<file path="src/rtl/i2c_pkg.sv">
// i2c_pkg: shared types and constants for the I2C byte engine
package i2c_pkg;
    localparam int DATA_WIDTH = 8;
    typedef enum logic {RW_WRITE = 1'b0, RW_READ = 1'b1} r_w_t;
    typedef enum logic [2:0] {CMD_NOP, CMD_START, CMD_STOP, CMD_WRITE, CMD_READ} bit_cmd_t;
    typedef enum logic [2:0] {ST_IDLE, ST_START, ST_WRITE, ST_READ, ST_ACK, ST_STOP, ST_DONE} byte_state_t;
endpackage

</file>
<file path="src/rtl/i2c_bit_ctrl.sv">
// i2c_bit_ctrl: runs one bus symbol as 4 prescaled quarters with clock stretching
module i2c_bit_ctrl
    import i2c_pkg::*;
#(
    parameter int CNT_W = 16
) (
    input  logic             clk_i,
    input  logic             arst_i,
    input  logic             ena,
    input  logic [CNT_W-1:0] clk_cnt,
    input  bit_cmd_t         cmd,
    input  logic             din_bit,
    output logic             done,
    output logic             rx_bit,
    input  logic             scl_i,
    input  logic             sda_i,
    output logic             scl_oen,
    output logic             sda_oen
);
    logic [CNT_W-1:0] cnt_q;
    logic [1:0]       q_q;
    logic             scl_hold_q, sda_hold_q, tick, last;

    // pad levels for the current quarter; idle keeps the last driven levels
    always_comb begin
        scl_oen = scl_hold_q;
        sda_oen = sda_hold_q;
        case (cmd)
            CMD_START: begin scl_oen = q_q != 2'd3; sda_oen = !q_q[1]; end
            CMD_STOP:  begin scl_oen = q_q != 2'd0; sda_oen = q_q == 2'd3; end
            CMD_WRITE: begin scl_oen = q_q[0] ^ q_q[1]; sda_oen = din_bit; end
            CMD_READ:  begin scl_oen = q_q[0] ^ q_q[1]; sda_oen = 1'b1; end
            default:   ;
        endcase
        tick = ena && cmd != CMD_NOP && !(scl_oen && !scl_i);
        last = cnt_q == clk_cnt;
        done = tick && last && q_q == 2'd3;
    end

    // prescaler, quarter counter, pad hold and read sampling at end of quarter 2
    always_ff @(posedge clk_i or posedge arst_i) begin
        if (arst_i) begin
            cnt_q      <= '0;
            q_q        <= '0;
            scl_hold_q <= 1'b1;
            sda_hold_q <= 1'b1;
            rx_bit     <= 1'b0;
        end else if (ena) begin
            scl_hold_q <= scl_oen;
            sda_hold_q <= sda_oen;
            if (tick) begin
                cnt_q <= last ? '0 : cnt_q + CNT_W'(1);
                if (last) q_q <= q_q + 2'd1;
                if (last && q_q == 2'd2) rx_bit <= sda_i;
            end
        end
    end
endmodule

</file>
<file path="src/rtl/i2c_byte_ctrl.sv">
// i2c_byte_ctrl: byte-level I2C master sequencing START, byte, ACK and STOP
module i2c_byte_ctrl
    import i2c_pkg::*;
#(
    parameter int CNT_W = 16
) (
    input  logic                  clk_i,
    input  logic                  arst_i,
    input  logic                  ena,
    input  logic [CNT_W-1:0]      clk_cnt,
    input  logic                  start,
    input  logic                  stop,
    input  logic                  read,
    input  logic                  write,
    input  logic                  ack_in,
    input  logic [DATA_WIDTH-1:0] din,
    output logic                  cmd_ack,
    output logic                  ack_out,
    output logic                  i2c_busy,
    output logic                  i2c_al,
    output logic [DATA_WIDTH-1:0] dout,
    input  logic                  scl_i,
    output logic                  scl_o,
    output logic                  scl_oen,
    input  logic                  sda_i,
    output logic                  sda_o,
    output logic                  sda_oen
);
    byte_state_t           state_q, state_d;
    bit_cmd_t              bit_cmd;
    r_w_t                  rw_q;
    logic [DATA_WIDTH-1:0] sr_q;
    logic [2:0]            bit_q;
    logic                  start_q, stop_q, byte_q, ack_in_q, ack_bit_q, dly_q;
    logic                  accept, done, rx_bit, din_bit;

    assign i2c_al = 1'b0;
    assign scl_o  = 1'b0;
    assign sda_o  = 1'b0;

    // command accept and symbol sequencing
    always_comb begin
        accept  = ena && state_q == ST_IDLE && (start || stop || read || write);
        state_d = state_q;
        case (state_q)
            ST_IDLE:           if (accept) state_d = start ? ST_START : read ? ST_READ : write ? ST_WRITE : ST_STOP;
            ST_START:          if (done) state_d = byte_q ? (rw_q == RW_READ ? ST_READ : ST_WRITE) : stop_q ? ST_STOP : ST_DONE;
            ST_WRITE, ST_READ: if (done && bit_q == 3'd7) state_d = ST_ACK;
            ST_ACK:            if (done) state_d = stop_q ? ST_STOP : ST_DONE;
            ST_STOP:           if (done) state_d = ST_DONE;
            ST_DONE:           if (dly_q) state_d = ST_IDLE;
            default:           state_d = ST_IDLE;
        endcase
    end

    // bit command and data bit for the symbol engine; the 9th bit flips direction
    always_comb begin
        bit_cmd = CMD_NOP;
        case (state_q)
            ST_START: bit_cmd = CMD_START;
            ST_STOP:  bit_cmd = CMD_STOP;
            ST_WRITE: bit_cmd = CMD_WRITE;
            ST_READ:  bit_cmd = CMD_READ;
            ST_ACK:   bit_cmd = rw_q == RW_READ ? CMD_WRITE : CMD_READ;
            default:  ;
        endcase
        din_bit = state_q == ST_ACK ? ack_in_q : sr_q[DATA_WIDTH-1];
    end

    // state register, frozen while disabled
    always_ff @(posedge clk_i or posedge arst_i) begin
        if (arst_i) state_q <= ST_IDLE;
        else if (ena) state_q <= state_d;
    end

    // command latch, shift register, bus ownership and result registers
    always_ff @(posedge clk_i or posedge arst_i) begin
        if (arst_i) begin
            start_q   <= 1'b0;
            stop_q    <= 1'b0;
            byte_q    <= 1'b0;
            rw_q      <= RW_WRITE;
            ack_in_q  <= 1'b0;
            sr_q      <= '0;
            bit_q     <= '0;
            ack_bit_q <= 1'b0;
            dly_q     <= 1'b0;
            cmd_ack   <= 1'b0;
            ack_out   <= 1'b0;
            dout      <= '0;
            i2c_busy  <= 1'b0;
        end else if (ena) begin
            cmd_ack <= state_q == ST_DONE && dly_q;
            dly_q   <= state_q == ST_DONE && !dly_q;
            if (accept) begin
                start_q  <= start;
                stop_q   <= stop;
                byte_q   <= read || write;
                rw_q     <= read ? RW_READ : RW_WRITE;
                ack_in_q <= ack_in;
                sr_q     <= din;
                bit_q    <= '0;
            end
            if (done && (state_q == ST_WRITE || state_q == ST_READ)) begin
                sr_q  <= {sr_q[DATA_WIDTH-2:0], rx_bit};
                bit_q <= bit_q + 3'd1;
            end
            if (done && state_q == ST_ACK) ack_bit_q <= rx_bit;
            if (done && state_q == ST_START) i2c_busy <= 1'b1;
            if (done && state_q == ST_STOP) i2c_busy <= 1'b0;
            if (state_q == ST_DONE && dly_q && byte_q) begin
                if (rw_q == RW_READ) dout <= sr_q;
                else ack_out <= ack_bit_q;
            end
        end
    end

    i2c_bit_ctrl #(.CNT_W(CNT_W)) u_bit (
        .clk_i   (clk_i),
        .arst_i  (arst_i),
        .ena     (ena),
        .clk_cnt (clk_cnt),
        .cmd     (bit_cmd),
        .din_bit (din_bit),
        .done    (done),
        .rx_bit  (rx_bit),
        .scl_i   (scl_i),
        .sda_i   (sda_i),
        .scl_oen (scl_oen),
        .sda_oen (sda_oen)
    );
endmodule

</file>
<file path="config.mk">
export PLATFORM = asap7
export DESIGN_NAME = i2c_byte_ctrl
export DESIGN_NICKNAME = d
export VERILOG_FILES = /design/src/rtl/i2c_pkg.sv /design/src/rtl/i2c_bit_ctrl.sv /design/src/rtl/i2c_byte_ctrl.sv
export SDC_FILE = /design/constraint.sdc
export NUM_CORES = 1
export LEC_CHECK = 0
export BUFFER_PORTS_ARGS = -buffer_cell BUFx4_ASAP7_75t_R
export CORE_ASPECT_RATIO = 2
export CORE_MARGIN = 2.5
export CORE_UTILIZATION = 52
export CORNER = TC
export DETAILED_ROUTE_END_ITERATION = 8
export MAX_ROUTING_LAYER = M5
export PLACE_DENSITY = 0.81
export SLEW_MARGIN = 30
export SYNTH_ARGS = -nofsm -noshare
export SYNTH_HDL_FRONTEND = slang
export SYNTH_SLANG_ARGS = --single-unit
</file>
<file path="constraint.sdc">
# times in ps, capacitances in fF
create_clock -name clk_i -period 370 [get_ports clk_i]
set_input_delay 18.5 -clock clk_i [delete_from_list [all_inputs] [get_ports clk_i]]
set_output_delay 18.5 -clock clk_i [all_outputs]
set_load 0.5 [all_outputs]
</file>
Word-level counts from Yosys, hierarchy flattened
Cells that the tools add are included.
{"block": "word_totals", "regBits": 52, "latch_bits": 0, "mem_bits_rw": 0, "mem_bits_ro": 0, "in_bits": 34, "output_inout_bits": 16, "wordCells": 112, "mem_count": 0}
{"block": "op_classes", "addsub": 3, "mul": 0, "div": 0, "magnitude_cmp": 0, "n_eq_ne": 21, "n_shift": 0, "mux": 26, "n_bitwise": 2, "reduce_logical": 42}
{"operator": "3-bit 2-to-1 mux", "n": 13}
{"operator": "3-bit case mux with 6 select lines", "n": 1}
{"operator": "16-bit by 1-bit adder with 16-bit output, second input constant", "n": 1}
{"operator": "16-bit == test", "n": 1}
{"operator": "1-bit logical AND", "n": 16}
{"operator": "16-bit 2-to-1 mux", "n": 1}
{"operator": "8-bit 2-to-1 mux", "n": 2}
{"operator": "3-bit == test, second input constant", "n": 5}
{"operator": "3-bit case mux with 5 select lines", "n": 1}
{"operator": "2-bit != test, second input constant", "n": 7}
{"operator": "3-bit by 2-bit == test with 1-bit output, second input constant", "n": 4}
{"operator": "3-bit AND reduction", "n": 4}
{"operator": "2-bit AND reduction", "n": 5}
{"operator": "7-bit AND reduction", "n": 1}
{"operator": "3-bit by 1-bit == test with 1-bit output, second input constant", "n": 2}
{"operator": "2-bit nonzero test", "n": 3}
{"operator": "1-bit logical OR", "n": 5}
{"operator": "1-bit 2-to-1 mux", "n": 5}
{"operator": "2-bit == test, second input constant", "n": 2}
{"operator": "1-bit logical NOT", "n": 4}
{"operator": "1-bit case mux with 4 select lines", "n": 1}
{"operator": "2-bit OR reduction", "n": 2}
{"operator": "3-bit by 1-bit adder with 3-bit output, second input constant", "n": 1}
{"operator": "3-bit logical NOT", "n": 1}
{"operator": "other kinds (6)", "n": 6}

Longest topological paths before layout
Gate-level depths: netlist of run 1.
{"block": "depth", "word_depth": 13, "mapped_depth": 9, "ltp_nobuf": 7}

Modules after synthesis
From an unflattened synthesis of run 1, not the netlist that was laid out.
{"block": "hier_totals", "cells_unflattened": 350, "hier_area_um2": 49.528}
{"module": "i2c_byte_ctrl", "n_inst": 1, "cells_each": 194, "area_each_um2": 27.031}
{"module": "i2c_bit_ctrl", "n_inst": 1, "cells_each": 156, "area_each_um2": 22.497}

Least setup slack after synthesis of run 1
OpenSTA, ideal clock, no wires.
{"block": "synth_path", "kind": "register to register", "from": "register state_q[1]", "to": "register u_bit.cnt_q[15]", "setup_ps": 18.8, "t_arrival_ps": 354.4, "t_required_ps": 351.2, "setup_slack_ps": -3.2, "stages_incl_launch_ff": 9, "synth_period_minus_slack_ps": 373.2, "path_cell_list": "DFFASRHQNx1 BUFx6f AND3x2 OR3x1 OR4x1 BUFx2 OR5x1 XOR2x2 AND2x2"}
{"block": "synth_via", "elab_chain_len": 9}
{"element": "start: declaration", "line_no": "i2c_byte_ctrl.sv:29", "source": "byte_state_t state_q, state_d;"}
{"element": "start signal: assignment", "line_no": "i2c_byte_ctrl.sv:73", "source": "else if (ena) state_q <= state_d;"}
{"element": "3-bit == test (tied with other cells)", "line_no": "i2c_byte_ctrl.sv:59", "source": "case (state_q)"}
{"element": "3-bit case mux with 5 select lines *", "line_no": "i2c_byte_ctrl.sv:59"}
{"element": "3-bit by 2-bit == test with 1-bit output / 3-bit == test (equally long branches)", "line_no": "i2c_bit_ctrl.sv:28", "source": "case (cmd)"}
{"element": "2-bit OR reduction (no line)"}
{"element": "1-bit case mux with 3 select lines", "line_no": "i2c_bit_ctrl.sv:28"}
{"element": "1-bit logical AND", "line_no": "i2c_bit_ctrl.sv:35", "source": "tick = ena && cmd != CMD_NOP && !(scl_oen && !scl_i);"}
{"element": "1-bit logical NOT", "line_no": "i2c_bit_ctrl.sv:35"}
{"element": "1-bit logical AND *", "line_no": "i2c_bit_ctrl.sv:35"}
{"element": "2-bit AND reduction (no line) *"}
{"element": "end signal: assignment", "line_no": "i2c_bit_ctrl.sv:52", "source": "cnt_q <= last ? '0 : cnt_q + CNT_W'(1);"}
{"element": "end: declaration", "line_no": "i2c_bit_ctrl.sv:20", "source": "logic [CNT_W-1:0] cnt_q;"}
Every way passes the cells marked *; elsewhere a longest branch is shown, timed or not.
A chain may end at the register's enable or synchronous reset.

Worst setup path after layout of run 1
{"block": "layout_path", "from": "register u_bit.cnt_q[2]", "to": "register i2c_busy"}
{"block": "layout_via", "elab_chain_len": 6}
{"element": "16-bit == test *", "line_no": "i2c_bit_ctrl.sv:36", "source": "last = cnt_q == clk_cnt;"}
{"element": "1-bit logical AND * (2 in series)", "line_no": "i2c_bit_ctrl.sv:37", "source": "done = tick && last && q_q == 2'd3;"}
{"element": "1-bit logical AND, on equally long branches", "line_no": "i2c_byte_ctrl.sv:109, i2c_byte_ctrl.sv:110"}
{"element": "2-bit nonzero test (no line)"}
{"element": "2-bit AND reduction (no line)"}
{"element": "end signal: assignment", "line_no": "i2c_byte_ctrl.sv:91", "source": "i2c_busy <= 1'b0;"}
{"element": "end signal: assignment", "line_no": "i2c_byte_ctrl.sv:109", "source": "if (done && state_q == ST_START) i2c_busy <= 1'b1;"}
{"element": "end signal: assignment", "line_no": "i2c_byte_ctrl.sv:110", "source": "if (done && state_q == ST_STOP) i2c_busy <= 1'b0;"}
{"element": "end: declaration", "line_no": "i2c_byte_ctrl.sv:19", "source": "output logic i2c_busy,"}
Marked as above.

==> results.yml, run 1 <==
grt:
  grt_pass1_wl_mm: 1.57
  grt_pass1_vias: 3116
  use_m2_pct: 10.1
  grt_max_degree: 32
  grt.m3_usage_pct: 13.9
  m4_usage_pct: 1.86
  top_usage_layer: "M3"
  overflow: 0
  grtUsageTotal_pct: 7.61
sta:
  fin_skew_ps: 4.12
  setup_violations: 0
  relSlewSlack_pct: 53.4
  fin_setup_tns_ps: 0
  rsz0062_at_grt: "no"
  tightest_slew_ps: 149
  hold_viol: 0
  fin_crit_sh_pct: 98.2
  drv_slew: 0
  clock.fmax_mhz: 2750
  finalCriticalPeriod_ps: 363
floorplanning:
  start_util_pct: 54.4
  row_count: 47
  die_y_um: 18.1
  die_area_um2: 209
  fp.dieW_um: 11.6
  io_pins: 50
  coreArea_um2: 82.2
hold_path:
  min_to: "sr_q[6]"
  min-delay-start: "din[6]"
  hold_depth: 3
  min_path_type: "in -> reg"
detailed_routing:
  num_vias: 3311
  m3_length_um: 587
  drtIter0Drc: 99
  antenna_left: 0
  drt_wl_total_mm: 1.02
  drt_pre_antenna_iters: 4
  drc_errors: 0
  via_per_inst: 6.05
  wl_m2_um: 303
  wl_m4_um: 87
  routedWlPerCell_um: 1.86
power:
  pwr_density_cell_nw_per_um2: 14500
  ir_drop_mv: 3.14
  finalPower_uw: 848
  p_leak_uw: 0.0427
synthesis:
  synth.area.top_cells: "DFFASRHQNx1, OA21x2, XNOR2x2"
  yosys.area.top_type: "DFFASRHQNx1"
  ys_ff_latch: 52
  ys_seq_area_share_pct: 44.1
  syn_inst: 312
  synth_area_um2: 44.7
  syn_avg_cell_area_um2: 0.143
  synth_cell_types: 30
  synth_top_area_share_pct: 44.1
  yosysWarningCount: 1
finish:
  utilization_pct: 71.3
  nNetsFinal: 486
  layout-drive-gt1-share_pct: 38.6
  final_area_um2: 58.6
  final_cells: 547
  area_delta_synth_final_pct: 31.0
  n_antenna_cell: 0
  fillers: 429
status:
  outcome: "complete, no violations"
critical_path:
  slowest_stage: "DFFASRHQNx1"
  crit_fanout: 24
  path_cells: "XNOR2x1 > OR4x1 > OR5x1 > OR4x1 > BUFx6f > OR4x1 > NAND2x1 > OA21x2"
  path_class: "reg -> reg"
  r2r_setup_slack_ps: 7
  cp_common_cell: "OR4x1"
  worst_path_largest_cell_delay_ps: 77
  worstSetupStartpointType: "register"
  r2r_cells: 8
  critPathCaptureType: "register"
  crit_required_ps: 415
  cp.arrival_ps: 408
  reg2reg_to: "i2c_busy"
  rr_startpoint: "u_bit.cnt_q[2]"
clock_network:
  h-tree-depth: 2
  clkTransAtPathRegs_ps: 31
  clk_latency_ps: 61
  clock_sinks: 52
  cts_tree: "done"
  root_buffer: "BUFx4"
  clockBufferDepth: 2
  cts_buffers: 5
place:
  postPlaceCellArea_um2: 55.4
  placed_cells: 514
  hpwl_um: 800
  io_buffer_count: 46
  place_congestion: 0.606
run:
  drv_cap: 0
through the flow:
step | worst slack (ps) | hold WS [ps]
floorplan | 1.58 | 29.2
CTS | 0.715 | 0.731
global route | 0.936 | 0.581
global placement | -1.18 | 53.3
detailed placement | -8.31 | 53.7
finish | 6.81 | 3.15
worst max-delay path by stage:
stage | slack (ps) | end | start | cells past startpoint
4_1_cts | 0.7 | u_bit.cnt_q[10] | state_q[1] | 8
3_5_place_dp | -8 | bit_q[0] | state_q[1] | 7
2_1_floorplan | 2 | bit_q[2] | state_q[1] | 8
6_report | 7 | i2c_busy | u_bit.cnt_q[2] | 8
3_3_place_gp | -1 | bit_q[0] | state_q[1] | 7
5_1_grt | 0.9 | state_q[0] | u_bit.cnt_q[6] | 8
final cells by class:
class / count / area [µm²] / share of cell area (%)
multi-input cells: 204 / 22.1 / 37.7
flip-flops and latches: 52 / 19.7 / 33.6
repair buffers: 95 / 8.89 / 15.2
well taps: 94 / 2.74 / 4.68
tie cells: 55 / 2.41 / 4.10
inverters: 39 / 1.74 / 2.96
clock inverters: 3 / 0.539 / 0.920
clock buffers: 5 / 0.510 / 0.871
power by group:
| group | total (µW) | internal [µW] | switching [µW] |
|---|---|---|---|
| Clock | 91.0 | 30.4 | 60.6 |
| Sequential | 317 | 258 | 59.0 |
| Combinational | 440 | 256 | 184 |
synthesized netlist by cell type:
master        n
BUFx3         3
AOI211x1      2
OA211x2       3
OR3x1        19
BUFx2        10
AOI221x1      1
XOR2x2        7
TIEHIx1       1
DFFASRHQNx1  52
AO32x1        1
AND5x1        2
AO21x1       15
OR4x1         9
OR2x2         9
NAND2x1      14
XNOR2x2      11
AND2x2       18
OR5x1         6
AO221x1      10
OA21x2       19
AOI21x1       4
INVx2         1
NOR2x1       15
TIELOx1       1
AND3x1       19
BUFx6f        2
OAI21x1      11
AND3x2        1
XNOR2x1       8
INVx1        38
critical path, delay by kind of cell, from the launching register on:
family	cells	cell delay, ps
AO/OA/AOI/OAI	1	23
flip-flops	1	77
AND/OR/NAND/NOR	5	184
XOR/XNOR	1	28
buffers and inverters	1	31
flip-flops by register name (all words and copies together) (netlist names), 2 cells and up:
signal / cells
u_bit.cnt_q: 16
state_q: 3
dout: 8
sr_q: 8
bit_q: 3
u_bit.q_q: 2
what timing repair did:
item                                    in CTS  in global routing
pin swaps                                    3                  2
resized for setup                            2                  0
endpoints found under the setup margin      13                 18
hold buffers                                16                  2
hold endpoints to repair                    44                  2
setup buffers                                1                  6
layout by cell type, fill, tap and decap left out, drive strengths merged, types with 10 or more instances in the layout:
master     Yosys  final
INV           39     41
AO21          15     15
OAI21         11     11
AND2          18     18
OR3           19     19
OA21          19     19
AND3          20     20
XNOR2         19     19
DFFASRHQN     52     52
NAND2         14     14
NOR2          15     15
AO221         10     10
BUF           15    100
TIEHI          1     52
cells by family after synthesis:
family | after synthesis | synth area share (%)
other cells | 2 | 0.196
simple gates | 112 | 22.7
xor+xnor | 26 | 9.58
flops | 52 | 44.1
compound gates | 66 | 16.7
buf+inv | 54 | 6.71
metal layers:
metal / share of wire, % / vias to the layer above
M4: 8.5 / 32
M7: 0 / -
M5: 4.0 / 0
M2: 30 / 1825
M6: 0 / 0
M3: 58 / 189
M1: - / 1265
No activity file was read; power rests on OpenSTA's default activity.
==> run 2, diff against run 1 <==
CELL_PAD_IN_SITES_DETAIL_PLACEMENT = 1   (was unset)
CELL_PAD_IN_SITES_GLOBAL_PLACEMENT = 1   (was unset)
CORE_UTILIZATION = 43   (was 52)
PLACE_DENSITY = 0.82   (was 0.81)
SYNTH_HIERARCHICAL = 1   (was unset)
SYNTH_MINIMUM_KEEP_SIZE = 0   (was unset)
==> results.yml, run 2 <==
power:
  ir_drop_mv: 4.10
  finalPower_uw: 986
  p_leak_uw: 0.0561
  pwr_density_cell_nw_per_um2: 14300
detailed_routing:
  drt_pre_antenna_iters: 4
  antenna_left: 0
  drtIter0Drc: 79
  num_vias: 3874
  routedWlPerCell_um: 2.06
  drt_wl_total_mm: 1.34
  drc_errors: 0
  via_per_inst: 5.95
synthesis:
  yosysWarningCount: 33
  synth_common_cells: "DFFASRHQNx1, NAND2x1, INVx1"
  synth_area_um2: 49.5
  synthMostInstantiatedCell: "DFFASRHQNx1"
  synth.area.top_cells: "DFFASRHQNx1, NAND2x1, XNOR2x2"
  ys_seq_area_share_pct: 39.8
  synth_cell_types: 43
  syn_avg_cell_area_um2: 0.142
  synth_top_area_share_pct: 39.8
  yosys.area.top_type: "DFFASRHQNx1"
  async_flop_share_pct: 100
  ys_ff_latch: 52
  synth_ff_type: "DFFASRHQNx1"
  syn_inst: 350
finish:
  n_antenna_cell: 0
  top_regs: "u_bit/cnt_q (16), dout (8), sr_q (8)"
  fillers: 872
  nNetsFinal: 574
  area_delta_synth_final_pct: 39.4
  largest_reg_flops: 16
  multi_input_area_um2: 26.9
  layout_commonest_cell: "BUFx3"
  layout-drive-gt1-share_pct: 47.3
  top_register: "u_bit/cnt_q"
  final_cell_mix: "BUFx3, DFFASRHQNx1, TIEHIx1"
  regArea_um2: 19.7
critical_path:
  worstSetupStartpointType: "register"
  cp_num_buf_inv: 4
  worst_path_largest_cell_delay_ps: 77
  slowest_stage: "DFFASRHQNx1"
  path_class: "reg -> reg"
  path_cells: "BUFx3 > OR3x1 > AO21x1 > OAI21x1 > BUFx6f > NOR3x2 > OA21x2 > NOR2x1 > AND3x2 > OR3x1 > NOR2x1 > INVx1 > AND2x2 > AOI221x1 > BUFx3 > AO21x1 > AOI21x1"
  crit_required_ps: 417
  critPathCaptureType: "register"
  cp.arrival_ps: 521
  crit_fanout: 4
  crit_family: "simple AND/OR/NAND/NOR gates"
grt:
  top_usage_layer: "M3"
  grt_pass1_wl_mm: 2.10
  grt.m3_usage_pct: 16.9
  grt_pass1_vias: 4052
  grt_max_degree: 32
  overflow: 0
  grtUsageTotal_pct: 8.28
  m4_usage_pct: 1.29
  use_m2_pct: 10.0
sta:
  setup_violations: 36
  drv_slew: 0
  clock.fmax_mhz: 2110
  fin_skew_ps: 4.79
  fin_ws_ps: -104
  finalCriticalPeriod_ps: 474
  relSlewSlack_pct: 67.7
  hold_viol: 0
  rsz0062_at_grt: "yes"
  fin_crit_sh_pct: 128
  whs_ps: 2.77
  tightest_slew_ps: 103
clock_network:
  clock_sinks: 52
  h-tree-depth: 2
  root_buffer: "BUFx4"
  clkTransAtPathRegs_ps: 33
  cts_tree: "done"
  cts_buffers: 5
  clk_latency_ps: 61
  clockBufferDepth: 2
floorplanning:
  io_pins: 50
  die_y_um: 20.2
  fp.dieW_um: 12.6
  start_util_pct: 44.4
  die_area_um2: 254
  coreArea_um2: 111
  row_count: 55
run:
  drv_cap: 0
status:
  violations: "setup timing"
  outcome: "finished, violations left"
place:
  io_buffer_count: 46
  place_congestion: 0.616
  hpwl_mm: 1.01
hold_path:
  min_path_type: "in -> reg"
## run 2: kinds of logic (layout without fill, tap and decap cells)
family	Yosys count	count (layout)	share of synthesized area [%]
other	3	55	0.265
and+or+nand+nor	127	130	24.6
buffers and inverters	52	188	7.42
AOI/OAI and AO/OA	97	97	21.8
DFF	52	52	39.8
adders and majority gates	1	1	0.265
xor gates and xnor gates	18	18	5.86
## run 2: path summary, 6_finish.rpt
path	start	slack, ps	cells after the start	to
setup / recovery	state_q[2]	-104	17	state_q[2]
hold / removal	din[2]	3	4	sr_q[2]
setup reg to reg	state_q[2]	-104	17	state_q[2]
hold reg to reg	cmd_ack	55	1	cmd_ack
max in group asynchronous	arst_i	290	5	u_bit/cnt_q[10]
min in group asynchronous	arst_i	8	4	u_bit/q_q[1]
## run 2: per-layer routing
metal	wire, µm	vias to the layer above
M1	-	1521
M2	391	2162
M3	845	161
M4	69	30
M5	36	0
M6	0	0
M7	0	-
## run 2: metrics by stage
step | area [µm²] | setup TNS (ps) | util, % | instances | worst slack (ps)
global placement | 63.8 | -1634 | 57.2 | 602 | -91.8
floorplan | 52.5 | -2170 | - | 402 | -144
CTS | 68.2 | -1842 | 61.2 | 644 | -95.2
detailed placement | 63.8 | -1855 | 57.2 | 602 | -98.5
global route | 69.0 | -2578 | 61.9 | 651 | -118
finish | 69.0 | -2154 | 61.9 | 651 | -104
## run 2: area by class of cell
cell class,instances,area share (%)
repair buffers,149,20.7
inverters,31,2.15
tie cells,55,3.49
multi-input cells,246,38.9
clock buffers,5,0.739
well taps,110,4.65
flip-flops and latches,52,28.6
clock inverters,3,0.782
## run 2: power by group
part | switching, µW | internal [µW] | total (µW)
registers | 46.6 | 224 | 271
logic | 268 | 353 | 622
clock network | 63.4 | 30.5 | 93.9
total | 378 | 608 | 986
## run 2: repair_timing
action / CTS / global route
hold buffers: 11 / 2
cloned: 4 / 0
endpoints found under the setup margin: 37 / 37
pin swaps: 28 / 22
setup buffers: 19 / 8
endpoints found under the hold margin: 44 / 2
resized for setup: 14 / 10
## run 2: tightest hold or removal path: cells and delay by family
kind / cells / cell delay (ps)
and+or+nand+nor: 1 / 12
AOI/OAI and AO/OA: 2 / 32
buffers and inverters: 1 / 22
